**src/rtl/sync_fifo_ext.sv**
```systemverilog
// Synchronous event-path FIFO: power-of-two circular buffer with show-ahead or
// registered read, occupancy thresholds, sticky error flags, high-water mark and flush.
module sync_fifo_ext #(
    parameter int DWIDTH        = 136,
    parameter int DEPTH         = 16,
    parameter int AFULL_THRESH  = DEPTH - 2,
    parameter int AEMPTY_THRESH = 2,
    parameter int READ_MODE     = 0
) (
    input  logic                   clk,
    input  logic                   rst_n,
    input  logic                   flush,
    input  logic                   wr_en,
    input  logic [DWIDTH-1:0]      wdata,
    input  logic                   rd_en,
    output logic [DWIDTH-1:0]      rdata,
    output logic                   rvalid,
    output logic                   empty,
    output logic                   full,
    output logic                   almost_empty,
    output logic                   almost_full,
    output logic [$clog2(DEPTH):0] numel,
    output logic [$clog2(DEPTH):0] hwm,
    output logic                   overflow,
    output logic                   underflow
);

    localparam int AW = $clog2(DEPTH);
    localparam int CW = AW + 1;
    localparam logic [CW-1:0] DEPTH_N  = CW'(DEPTH);
    localparam logic [CW-1:0] AFULL_N  = CW'(AFULL_THRESH);
    localparam logic [CW-1:0] AEMPTY_N = CW'(AEMPTY_THRESH);

    if (DWIDTH < 1) begin : g_bad_dwidth
        $fatal(1, "sync_fifo_ext: DWIDTH must be >= 1");
    end
    if ((DEPTH < 2) || ((DEPTH & (DEPTH - 1)) != 0)) begin : g_bad_depth
        $fatal(1, "sync_fifo_ext: DEPTH must be a power of two >= 2");
    end
    if ((AFULL_THRESH < 1) || (AFULL_THRESH > DEPTH)) begin : g_bad_afull
        $fatal(1, "sync_fifo_ext: AFULL_THRESH out of range 1..DEPTH");
    end
    if ((AEMPTY_THRESH < 0) || (AEMPTY_THRESH > DEPTH - 1)) begin : g_bad_aempty
        $fatal(1, "sync_fifo_ext: AEMPTY_THRESH out of range 0..DEPTH-1");
    end

    logic [DWIDTH-1:0] mem [DEPTH];
    logic [AW-1:0]     wr_ptr;
    logic [AW-1:0]     rd_ptr;
    logic [CW-1:0]     numel_q;
    logic [CW-1:0]     numel_nxt;
    logic [CW-1:0]     hwm_q;
    logic              ovf_q;
    logic              udf_q;
    logic              rd_acc;
    logic              wr_acc;

    assign empty        = (numel_q == '0);
    assign full         = (numel_q == DEPTH_N);
    assign almost_empty = (numel_q <= AEMPTY_N);
    assign almost_full  = (numel_q >= AFULL_N);
    assign numel        = numel_q;
    assign hwm          = hwm_q;
    assign overflow     = ovf_q;
    assign underflow    = udf_q;

    // A write into a full FIFO only fits if a read frees the head slot this cycle.
    assign rd_acc = rd_en && !empty;
    assign wr_acc = wr_en && (!full || rd_acc);

    always_comb begin
        numel_nxt = numel_q;
        if (wr_acc && !rd_acc) begin
            numel_nxt = numel_q + CW'(1);
        end else if (!wr_acc && rd_acc) begin
            numel_nxt = numel_q - CW'(1);
        end
    end

    always_ff @(posedge clk) begin
        if (wr_acc && !flush) begin
            mem[wr_ptr] <= wdata;
        end
    end

    always_ff @(posedge clk or negedge rst_n) begin
        if (!rst_n) begin
            wr_ptr  <= '0;
            rd_ptr  <= '0;
            numel_q <= '0;
            hwm_q   <= '0;
            ovf_q   <= 1'b0;
            udf_q   <= 1'b0;
        end else if (flush) begin
            wr_ptr  <= '0;
            rd_ptr  <= '0;
            numel_q <= '0;
            hwm_q   <= '0;
            ovf_q   <= 1'b0;
            udf_q   <= 1'b0;
        end else begin
            if (wr_acc) begin
                wr_ptr <= wr_ptr + AW'(1);
            end
            if (rd_acc) begin
                rd_ptr <= rd_ptr + AW'(1);
            end
            numel_q <= numel_nxt;
            if (numel_nxt > hwm_q) begin
                hwm_q <= numel_nxt;
            end
            if (wr_en && !wr_acc) begin
                ovf_q <= 1'b1;
            end
            if (rd_en && empty) begin
                udf_q <= 1'b1;
            end
        end
    end

    if (READ_MODE == 0) begin : g_show_ahead
        assign rdata  = mem[rd_ptr];
        assign rvalid = !empty;
    end else begin : g_registered
        logic [DWIDTH-1:0] rdata_p1;
        logic              vld_p1;

        // Stage p1: word captured on the edge that accepts the read.
        always_ff @(posedge clk or negedge rst_n) begin
            if (!rst_n) begin
                rdata_p1 <= '0;
                vld_p1   <= 1'b0;
            end else if (flush) begin
                vld_p1 <= 1'b0;
            end else begin
                vld_p1 <= rd_acc;
                if (rd_acc) begin
                    rdata_p1 <= mem[rd_ptr];
                end
            end
        end

        assign rdata  = rdata_p1;
        assign rvalid = vld_p1;
    end

endmodule

```
**config.mk**
```make
export PLATFORM = ihp-sg13g2
export DESIGN_NAME = sync_fifo_ext
export DESIGN_NICKNAME = d
export VERILOG_FILES = /design/src/rtl/sync_fifo_ext.sv
export SDC_FILE = /design/constraint.sdc
export NUM_CORES = 2
export LEC_CHECK = 0
export ABC_AREA = 0
export BUFFER_PORTS_ARGS = -buffer_cell sg13g2_buf_2
export CORE_ASPECT_RATIO = 0.75
export CORE_MARGIN = 20
export CORE_UTILIZATION = 55
export DETAILED_ROUTE_END_ITERATION = 16
export GPL_TIMING_DRIVEN = 0
export HOLD_SLACK_MARGIN = 0.12
export PLACE_DENSITY = 0.81
export SLEW_MARGIN = 25
export SYNTH_ARGS = -nofsm -noshare
export SYNTH_HDL_FRONTEND = slang
export SYNTH_SLANG_ARGS = --single-unit
```
**constraint.sdc**
```tcl
create_clock -name clk -period 1.66 [get_ports clk]
set_clock_uncertainty 0.2 [all_clocks]
set_input_delay 0.083 -clock clk [delete_from_list [all_inputs] [get_ports clk]]
set_output_delay 0.083 -clock clk [all_outputs]
set_load 0.005 [all_outputs]
```
**ihp-sg13g2_excerpts/config.mk**
```make
# Excerpt of ihp-sg13g2/config.mk
# The design's config.mk overrides what is set with ?=.
export DONT_USE_CELLS += \
sg13g2_lgcp_1 \
sg13g2_sighold \
sg13g2_slgcp_1 \
sg13g2_dfrbp_2
export CORE_MARGIN ?= 17.5
export PLACE_DENSITY ?= 0.65
export MIN_ROUTING_LAYER    ?= Metal2
export MAX_ROUTING_LAYER    ?= Metal5
```
**ihp-sg13g2_excerpts/tech.lef**
```lef
# Excerpt of ihp-sg13g2/lef/sg13g2_tech.lef
LAYER Metal2
  TYPE ROUTING ;
  DIRECTION VERTICAL ;
  PITCH 0.48 ;
  WIDTH 0.20 ;
END Metal2
LAYER Metal3
  TYPE ROUTING ;
  DIRECTION HORIZONTAL ;
  PITCH 0.42 ;
  WIDTH 0.20 ;
END Metal3
LAYER Metal4
  TYPE ROUTING ;
  DIRECTION VERTICAL ;
  PITCH 0.48 ;
  WIDTH 0.20 ;
END Metal4
LAYER Metal5
  TYPE ROUTING ;
  DIRECTION HORIZONTAL ;
  PITCH 0.42 ;
  WIDTH 0.20 ;
END Metal5
# Excerpt of ihp-sg13g2/lef/sg13g2_stdcell.lef
SITE CoreSite
  CLASS CORE ;
  SIZE 0.48 BY 3.78 ;
END CoreSite
```
**ihp-sg13g2_excerpts/setRC.tcl**
```tcl
# Excerpt of ihp-sg13g2/setRC.tcl
# Resistance in kohm and capacitance in pF, per um of wire. Final timing uses extracted values instead.
set_layer_rc -layer Metal2 -resistance 2.53519E-03 -capacitance 1.69121E-04
set_layer_rc -layer Metal3 -resistance 1.54329E-03 -capacitance 1.82832E-04
set_layer_rc -layer Metal4 -resistance 6.31424E-04 -capacitance 1.66454E-04
set_layer_rc -layer Metal5 -resistance 6.84051E-04 -capacitance 8.57431E-05
set_wire_rc -signal -resistance 2.07259E-03 -capacitance 1.73072E-04
set_wire_rc -clock -resistance 2.48603E-03 -capacitance 1.44812E-04
```
**ihp-sg13g2_excerpts/cells.lib**
```liberty
/* An excerpt, not the whole library; the values are those that the flow read. It holds, for a
   selection of cell families, the type with the most instances after synthesis. Some cells of the
   worst setup path after synthesis are included. Some of that path's arcs have their delay table,
   with only the index points near the path's slews and loads. Everything else is left out. */
/* ihp-sg13g2/lib/sg13g2_stdcell_typ_1p20V_25C.lib */
library (sg13g2_stdcell_typ_1p20V_25C) {
  delay_model : table_lookup;
  capacitive_load_unit (1,pf);
  leakage_power_unit : "1pW";
  time_unit : "1ns";
  voltage_unit : "1V";
  input_threshold_pct_fall : 50;
  input_threshold_pct_rise : 50;
  nom_temperature : 25;
  nom_voltage : 1.2;
  output_threshold_pct_fall : 50;
  output_threshold_pct_rise : 50;
  slew_lower_threshold_pct_fall : 20;
  slew_lower_threshold_pct_rise : 20;
  slew_upper_threshold_pct_fall : 80;
  slew_upper_threshold_pct_rise : 80;
  operating_conditions (sg13g2_stdcell_typ_1p20V_25C) {
    process : 1;
    temperature : 25;
    voltage : 1.2;
  }
  lu_table_template (TIMING_DELAY_7x7ds1) {
    variable_1 : input_net_transition;
    variable_2 : total_output_net_capacitance;
  }
  cell (sg13g2_a21oi_2) {
    area : 14.5152;
    pin (Y) {
      direction : "output";
      function : "!((A1*A2)+B1)";
      timing () {
        related_pin : "A2";
        timing_sense : negative_unate;
        timing_type : combinational;
        cell_fall (TIMING_DELAY_7x7ds1) {
          index_1 ("0.0186, 0.0966, 0.174");
          index_2 ("0.001, 0.0468, 0.078");
          values ( \
            "0.0407251, 0.137925, 0.202065", \
            "0.0687005, 0.175312, 0.239961", \
            "0.0866366, 0.20758, 0.274904" \
          );
        }
      }
    }
    pin (A1) {
      direction : "input";
      capacitance : 0.00581304;
      rise_capacitance : 0.00575811;
      fall_capacitance : 0.00586796;
    }
    pin (A2) {
      direction : "input";
      capacitance : 0.00608028;
      rise_capacitance : 0.00617136;
      fall_capacitance : 0.0059892;
    }
    pin (B1) {
      direction : "input";
      capacitance : 0.00564011;
      rise_capacitance : 0.00578165;
      fall_capacitance : 0.00549856;
    }
  }
  cell (sg13g2_and2_2) {
    area : 10.8864;
    pin (X) {
      direction : "output";
      function : "(A*B)";
      timing () {
        related_pin : "A";
        timing_sense : positive_unate;
        timing_type : combinational;
        cell_rise (TIMING_DELAY_7x7ds1) {
          index_1 ("0.0186, 0.0966");
          index_2 ("0.001, 0.0468");
          values ( \
            "0.0820807, 0.159907", \
            "0.118442, 0.19711" \
          );
        }
      }
    }
    pin (A) {
      direction : "input";
      capacitance : 0.00253864;
      rise_capacitance : 0.00254264;
      fall_capacitance : 0.00253463;
    }
    pin (B) {
      direction : "input";
      capacitance : 0.00255322;
      rise_capacitance : 0.00261141;
      fall_capacitance : 0.00249503;
    }
  }
  cell (sg13g2_buf_1) {
    area : 7.2576;
    cell_leakage_power : 110.317;
    pin (X) {
      direction : "output";
      function : "A";
    }
    pin (A) {
      direction : "input";
      capacitance : 0.00226339;
      rise_capacitance : 0.00229273;
      fall_capacitance : 0.00223405;
    }
  }
  cell (sg13g2_buf_4) {
    area : 14.5152;
    pin (X) {
      direction : "output";
      function : "A";
      timing () {
        related_pin : "A";
        timing_sense : positive_unate;
        timing_type : combinational;
        cell_rise (TIMING_DELAY_7x7ds1) {
          index_1 ("0.0186, 0.0966, 0.174");
          index_2 ("0.001, 0.0936, 0.156");
          values ( \
            "0.0708627, 0.146472, 0.190494", \
            "0.112562, 0.189354, 0.233147", \
            "0.142069, 0.221334, 0.264958" \
          );
        }
      }
    }
    pin (A) {
      direction : "input";
      capacitance : 0.00370215;
      rise_capacitance : 0.0038592;
      fall_capacitance : 0.00354511;
    }
  }
  cell (sg13g2_dfrbpq_1) {
    area : 48.9888;
    cell_leakage_power : 510.516;
    pin (Q) {
      direction : "output";
      function : "IQ";
      timing () {
        related_pin : "CLK";
        timing_sense : non_unate;
        timing_type : rising_edge;
        cell_fall (TIMING_DELAY_7x7ds1) {
          index_1 ("0.0186, 0.0966");
          index_2 ("0.001, 0.0234");
          values ( \
            "0.154285, 0.209118", \
            "0.191894, 0.246853" \
          );
        }
      }
    }
    pin (CLK) {
      direction : "input";
      capacitance : 0.00276968;
      rise_capacitance : 0.00296935;
      fall_capacitance : 0.00253673;
    }
    pin (D) {
      direction : "input";
      capacitance : 0.00141962;
      rise_capacitance : 0.00140953;
      fall_capacitance : 0.00142972;
    }
    pin (RESET_B) {
      direction : "input";
      capacitance : 0.00508666;
      rise_capacitance : 0.00509659;
      fall_capacitance : 0.00507838;
    }
    ff (IQ,IQN) {
      clear : "RESET_B'";
      clocked_on : "CLK";
      next_state : "D";
    }
  }
  cell (sg13g2_mux2_1) {
    area : 18.144;
    cell_leakage_power : 246.339;
    pin (X) {
      direction : "output";
      function : "(!S*A0)+(S*A1)";
    }
    pin (A0) {
      direction : "input";
      capacitance : 0.00278055;
      rise_capacitance : 0.00282301;
      fall_capacitance : 0.00273808;
    }
    pin (A1) {
      direction : "input";
      capacitance : 0.00288461;
      rise_capacitance : 0.0029269;
      fall_capacitance : 0.00284232;
    }
    pin (S) {
      direction : "input";
      capacitance : 0.00505031;
      rise_capacitance : 0.00509659;
      fall_capacitance : 0.00500403;
    }
  }
  cell (sg13g2_nor4_2) {
    area : 21.7728;
    pin (Y) {
      direction : "output";
      function : "!(A+B+C+D)";
      timing () {
        related_pin : "A";
        timing_sense : negative_unate;
        timing_type : combinational;
        cell_rise (TIMING_DELAY_7x7ds1) {
          index_1 ("0.0186, 0.0966, 0.174");
          index_2 ("0.001, 0.0468");
          values ( \
            "0.111204, 0.386114", \
            "0.13666, 0.41212", \
            "0.153314, 0.431654" \
          );
        }
      }
    }
    pin (A) {
      direction : "input";
      capacitance : 0.00575888;
      rise_capacitance : 0.00569235;
      fall_capacitance : 0.0058254;
    }
    pin (B) {
      direction : "input";
      capacitance : 0.00571716;
      rise_capacitance : 0.00569981;
      fall_capacitance : 0.0057345;
    }
    pin (C) {
      direction : "input";
      capacitance : 0.00567206;
      rise_capacitance : 0.00570015;
      fall_capacitance : 0.00564397;
    }
    pin (D) {
      direction : "input";
      capacitance : 0.00553397;
      rise_capacitance : 0.00571868;
      fall_capacitance : 0.00534926;
    }
  }
}
```
# Use of the excerpt's cells after synthesis
# lib_cell n area_um2
set synth_cell_usage {}
lappend synth_cell_usage {dfrbpq_1 2196 107579.4}
lappend synth_cell_usage {mux2_1 2177 39499.5}
lappend synth_cell_usage {buf_1 416 3019.2}
lappend synth_cell_usage {buf_4 80 1161.2}
lappend synth_cell_usage {a21oi_2 2 29.0}
lappend synth_cell_usage {and2_2 2 21.8}
lappend synth_cell_usage {nor4_2 1 21.8}
lappend synth_cell_usage {{types not in the excerpt (29)} 1070 31762.9}
lappend synth_cell_usage {total 5944 183094.7}

# Slew, load and delay along the worst setup path after synthesis
# Ideal clock, no wire load.
dict set report synth_launch {
  path_kind {register to register}
  launch_clock_arrival_ns 0.0000
}
# lib_cell pins edges in_slew_ns fanout load_cap_pF arc_delay_ns out_arrival_ns
set synth_arcs {}
lappend synth_arcs {dfrbpq_1 CLK->Q rise->fall 0.0000 2 0.0218 0.1961 0.1961}
lappend synth_arcs {buf_16 A->X fall->fall 0.0740 5 0.0171 0.0923 0.2884}
lappend synth_arcs {nor4_2 A->Y fall->rise 0.0211 1 0.0087 0.1583 0.4468}
lappend synth_arcs {buf_8 A->X rise->rise 0.1351 7 0.0224 0.1145 0.5613}
lappend synth_arcs {and2_2 B->X rise->rise 0.0301 1 0.0087 0.1045 0.6658}
lappend synth_arcs {buf_8 A->X rise->rise 0.0374 3 0.0310 0.0767 0.7425}
lappend synth_arcs {inv_8 A->Y rise->fall 0.0296 5 0.0166 0.0232 0.7656}
lappend synth_arcs {a221oi_1 B2->Y fall->rise 0.0147 2 0.0059 0.1496 0.9152}
lappend synth_arcs {a221oi_1 B1->Y rise->fall 0.1427 1 0.0033 0.1010 1.0162}
lappend synth_arcs {o21ai_1 A1->Y fall->rise 0.0797 1 0.0039 0.1096 1.1258}
lappend synth_arcs {buf_4 A->X rise->rise 0.0791 4 0.0118 0.1121 1.2379}
lappend synth_arcs {and2_2 A->X rise->rise 0.0318 2 0.0097 0.1030 1.3410}
lappend synth_arcs {a21oi_2 A2->Y rise->fall 0.0396 2 0.0063 0.0598 1.4008}
lappend synth_arcs {o21ai_1 A2->Y fall->rise 0.0403 1 0.0014 0.0696 1.4704}
dict set report synth_path_end {
  arrival_ns 1.4704
  required_ns 1.3331
  path_slack_ns -0.1373
}

==> results by group <==
Outcome
  • Outcome: finished, violations left
  • Violated checks: max-fanout violations, negative setup slack

Setup path
  • Worst setup path class: in -> reg
  • CP Launch Type: input port
  • Worst Path Max Fanout: 8
  • Buf+Inv Stages, Crit Path: 12
  • Crit. End Element: flip-flop
  • CP delay by family, top: buffers and inverters
  • Worst EP arrival: 2450 ps
  • Biggest cell delay along the critical path: between 400 and 500 ps
  • Critical-path cell list: buf_8, dlygate4sd3_1, buf_1, inv_1, nand3_1, nand2_2, buf_2, nor2_2, nand2_2, nor2_2, buf_2, nand2_2, buf_8, buf_8, buf_16, buf_16, buf_4, buf_2, mux2_1
  • Worst EP required: around 1800 ps
  • Setup slack, reg-to-reg: -600 ps
  • Slowest CP cell: dlygate4sd3_1

Floorplan
  • Core Region: approximately 330000 µm²
  • Die Span X: approximately 710 µm
  • Row count: between 100 and 150
  • Starting Density: a little under three fifths
  • Die Ht: roughly 540 µm
  • Area of the die: 381000 µm²
  • Ports: about 300
  • Tapcells: 0

Synthesis
  • Yosys warns: 1
  • Mapped Cells: approximately 5900
  • Xor and xnor area share after synthesis: 0.0713%
  • Seq/Total Area, Yosys: 58.8%
  • Yosys reg bits: 2196
  • Mux cell area share after synthesis: between 30 and 40%
  • Simple-gate area share of the yosys netlist: less than 1%
  • Mapped Avg Cell Area: a little over 30 µm²
  • Yosys top cell by area: dfrbpq_1
  • Distinct cell type count after synthesis: 36
  • Largest cells by area after synthesis: dfrbpq_1 (59%), mux2_1 (22%), mux4_1 (14%), buf_8 (2.0%), buf_1 (1.6%)
  • Syn Std Cell Area: approximately 180000 µm²
  • Compound-Gate Fraction of Synth Area: less than 1%
  • Top cell type's share of synthesized area: 58.8%
  • Largest family of logic cells by synthesized area: multiplexers

Power and ir drop
  • Flop pwr share: 54.6%
  • Combinational share of power: about a tenth
  • Total power: 147 mW
  • Net Sw Power: between 20 and 25 mW
  • Power Dens Cells: ~600 nW/µm²
  • Worst IR Drop VDD: between 20 and 25 mV
  • Internal power: ~120 mW
  • Clk pwr share: ~36%
  • Leakage Power: between 7000 and 8000 nW
  • Net Sw Frac: between 10% and 20%

Timing
  • Rel. slew slack: slightly above 80%
  • Setup TNS: -956320 ps
  • Final Hold Viols: 0
  • Final setup viols: ~2300
  • Max Slew Vio Count: 0
  • Final period utilization: 138%
  • Max-fanout violation count: 1
  • Setup ws final: -634 ps
  • RSZ-0062 raised after global routing: yes
  • Slew @ Worst Pin: about 420 ps
  • Fmax: 436 MHz
  • Fin crit period: 2290 ps

Global routing
  • Largest net degree at the start of global routing: 17
  • GRT Total Usage: about an eighth
  • GR Overflow Total: 0
  • First-pass GRT wire length: approximately 560 mm
  • Vias in the first global route: 65796
  • Initial antenna violation count: 3

Clocking
  • CTS Root Cell: buf_16
  • CTS Buf Count: 356
  • Skew-Pair Late Insertion Delay: 460 ps
  • CTS tree: done
  • CTS Buffer Depth: 4
  • Clock Sinks: between 2000 and 2500
  • Worst-path clk slew: about 20 ps
  • H-tree Lvls: 6

Cells and area
  • Share of cells above drive strength 1: 14.7%
  • Nets: 9989
  • Area delta synth->final: 33.8%
  • Post-route insts no fill: just under 10000
  • Ant diodes: 0

Placement
  • PortBufs: 154
  • GPL Wtd Cong: approximately 0.5
  • Dpl cells: ~9000
  • DPL Wire Length: around 270 mm

Hold path
  • Hold Crit Class: reg -> reg

Detailed routing
  • Avg WL per Cell: ~42 µm
  • Via/cell ratio: 6.30
  • DR vias: just over 60000
  • 1st-pass router iterations: 5
  • Routed WL: 420 mm
  • Drt drc: 0
  • Initial DRC count: ~3500
  • Antenna Nets Post-Route: 0

Flow run
  • Max cap viols: 0
==> per-stage QoR <==
stage	area (µm²)	hold slack [ps]	utilization, %	setup WS [ps]
after CTS	236000	120	71.7	-633
after detailed placement	204000	77.7	62.0	-1390
after floorplan	199000	-20.0	-	-88.6
final	245000	113	74.3	-634
after global routing	245000	123	74.3	-797
after global placement	201000	73.9	60.9	-1040
==> sequential cells by signal (all words and copies together), names as in the netlist <==
register / flops
hwm: 5
rd_ptr: 4
overflow: 1
wr_ptr: 4
underflow: 1
mem: 2176
numel: 5
==> path summary, 6_finish.rpt <==
kind	start	cells after the start	to
setup / recovery	rd_en	19	mem[8][121]
hold / removal	mem[12][22]	1	mem[12][22]
setup reg to reg	numel[1]	18	mem[8][121]
hold reg to reg	mem[12][22]	1	mem[12][22]
max in group asynchronous	rst_n	5	hwm[3]
min in group asynchronous	rst_n	3	rd_ptr[0]
==> cell type report <==
type | instances | area [µm²]
flip-flops and latches | 2196 | 108000
fillers | 10895 | 84700
multi-input cells | 3009 | 67000
repair buffers | 1385 | 23300
clock buffers | 401 | 18200
tie cells | 2176 | 15800
plain buffers | 710 | 13100
inverters | 14 | 107
clock inverters | 1 | 10.9
==> synth_stat cells, drive strengths merged <==
master	instances
mux4	680
buf	724
and2	10
tiehi	1
nand3	10
nand2b	5
a21oi	13
nor2	31
nand3b	2
xnor2	6
dfrbpq	2196
or3	2
and3	4
a221oi	8
inv	14
xor2	3
nor2b	6
mux2	2177
nor3	7
nand4	4
nand2	26
nor4	2
a21o	2
o21ai	11
==> placed cells by master (no fill, tap or decap), types with 3 or more instances in the layout <==
master / netlist / final
dfrbpq_1: 2196 / 2188
nand2_2: 1 / 9
nor2_1: 29 / 22
buf_16: 2 / 666
a221oi_1: 8 / 8
mux2_1: 2177 / 2177
o21ai_1: 11 / 11
nand2b_1: 5 / 5
buf_1: 416 / 593
mux4_1: 680 / 680
nor3_2: 4 / 5
nand4_1: 4 / 4
a21oi_1: 11 / 11
buf_4: 80 / 108
tiehi: 1 / 2176
buf_2: 74 / 319
xnor2_1: 6 / 6
buf_8: 152 / 323
nand3_1: 10 / 10
nor2_2: 2 / 9
inv_1: 12 / 12
xor2_1: 3 / 3
and3_1: 4 / 3
and2_1: 8 / 8
nand2_1: 25 / 17
nor2b_1: 6 / 5
dlygate4sd3_1: 0 / 487
dfrbpq_2: 0 / 8
==> metal layers <==
layer | vias up | global-route usage [%] | routed length, µm
Metal5 | - | 0 | 62
Metal4 | 13 | 0.399 | 13600
Metal3 | 1381 | 21.0 | 181000
Metal2 | 30514 | 30.4 | 225000
Metal1 | 30366 | - | -
==> what timing repair did <==
item / CTS / global route
pin swaps: 4 / 14
endpoints found under the hold margin: 2216 / 0
gates resized for setup: 969 / 538
setup buffers: 23 / 215
hold buffers: 488 / 0
endpoints found under the setup margin: 2322 / 2328
==> kinds of logic after synthesis <==
| family | after synthesis |
|---|---|
| AOI/OAI and AO/OA | 34 |
| xor gates and xnor gates | 9 |
| buffers and inverters | 738 |
| DFF | 2196 |
| muxes | 2857 |
| other | 1 |
| and+or+nand+nor | 109 |
==> power by group through the flow <==
stage                     Combinational [mW]  Clock, mW  Sequential (mW)
final                                   14.0       52.4             80.0
after global routing                    14.8       54.2             80.3
after CTS                               13.2       51.9             79.8
after detailed placement                11.2          0             80.4
after global placement                  10.8          0             80.1
after floorplan                         8.05          0             79.7
Note: power is estimated with default switching activity, not from simulation.
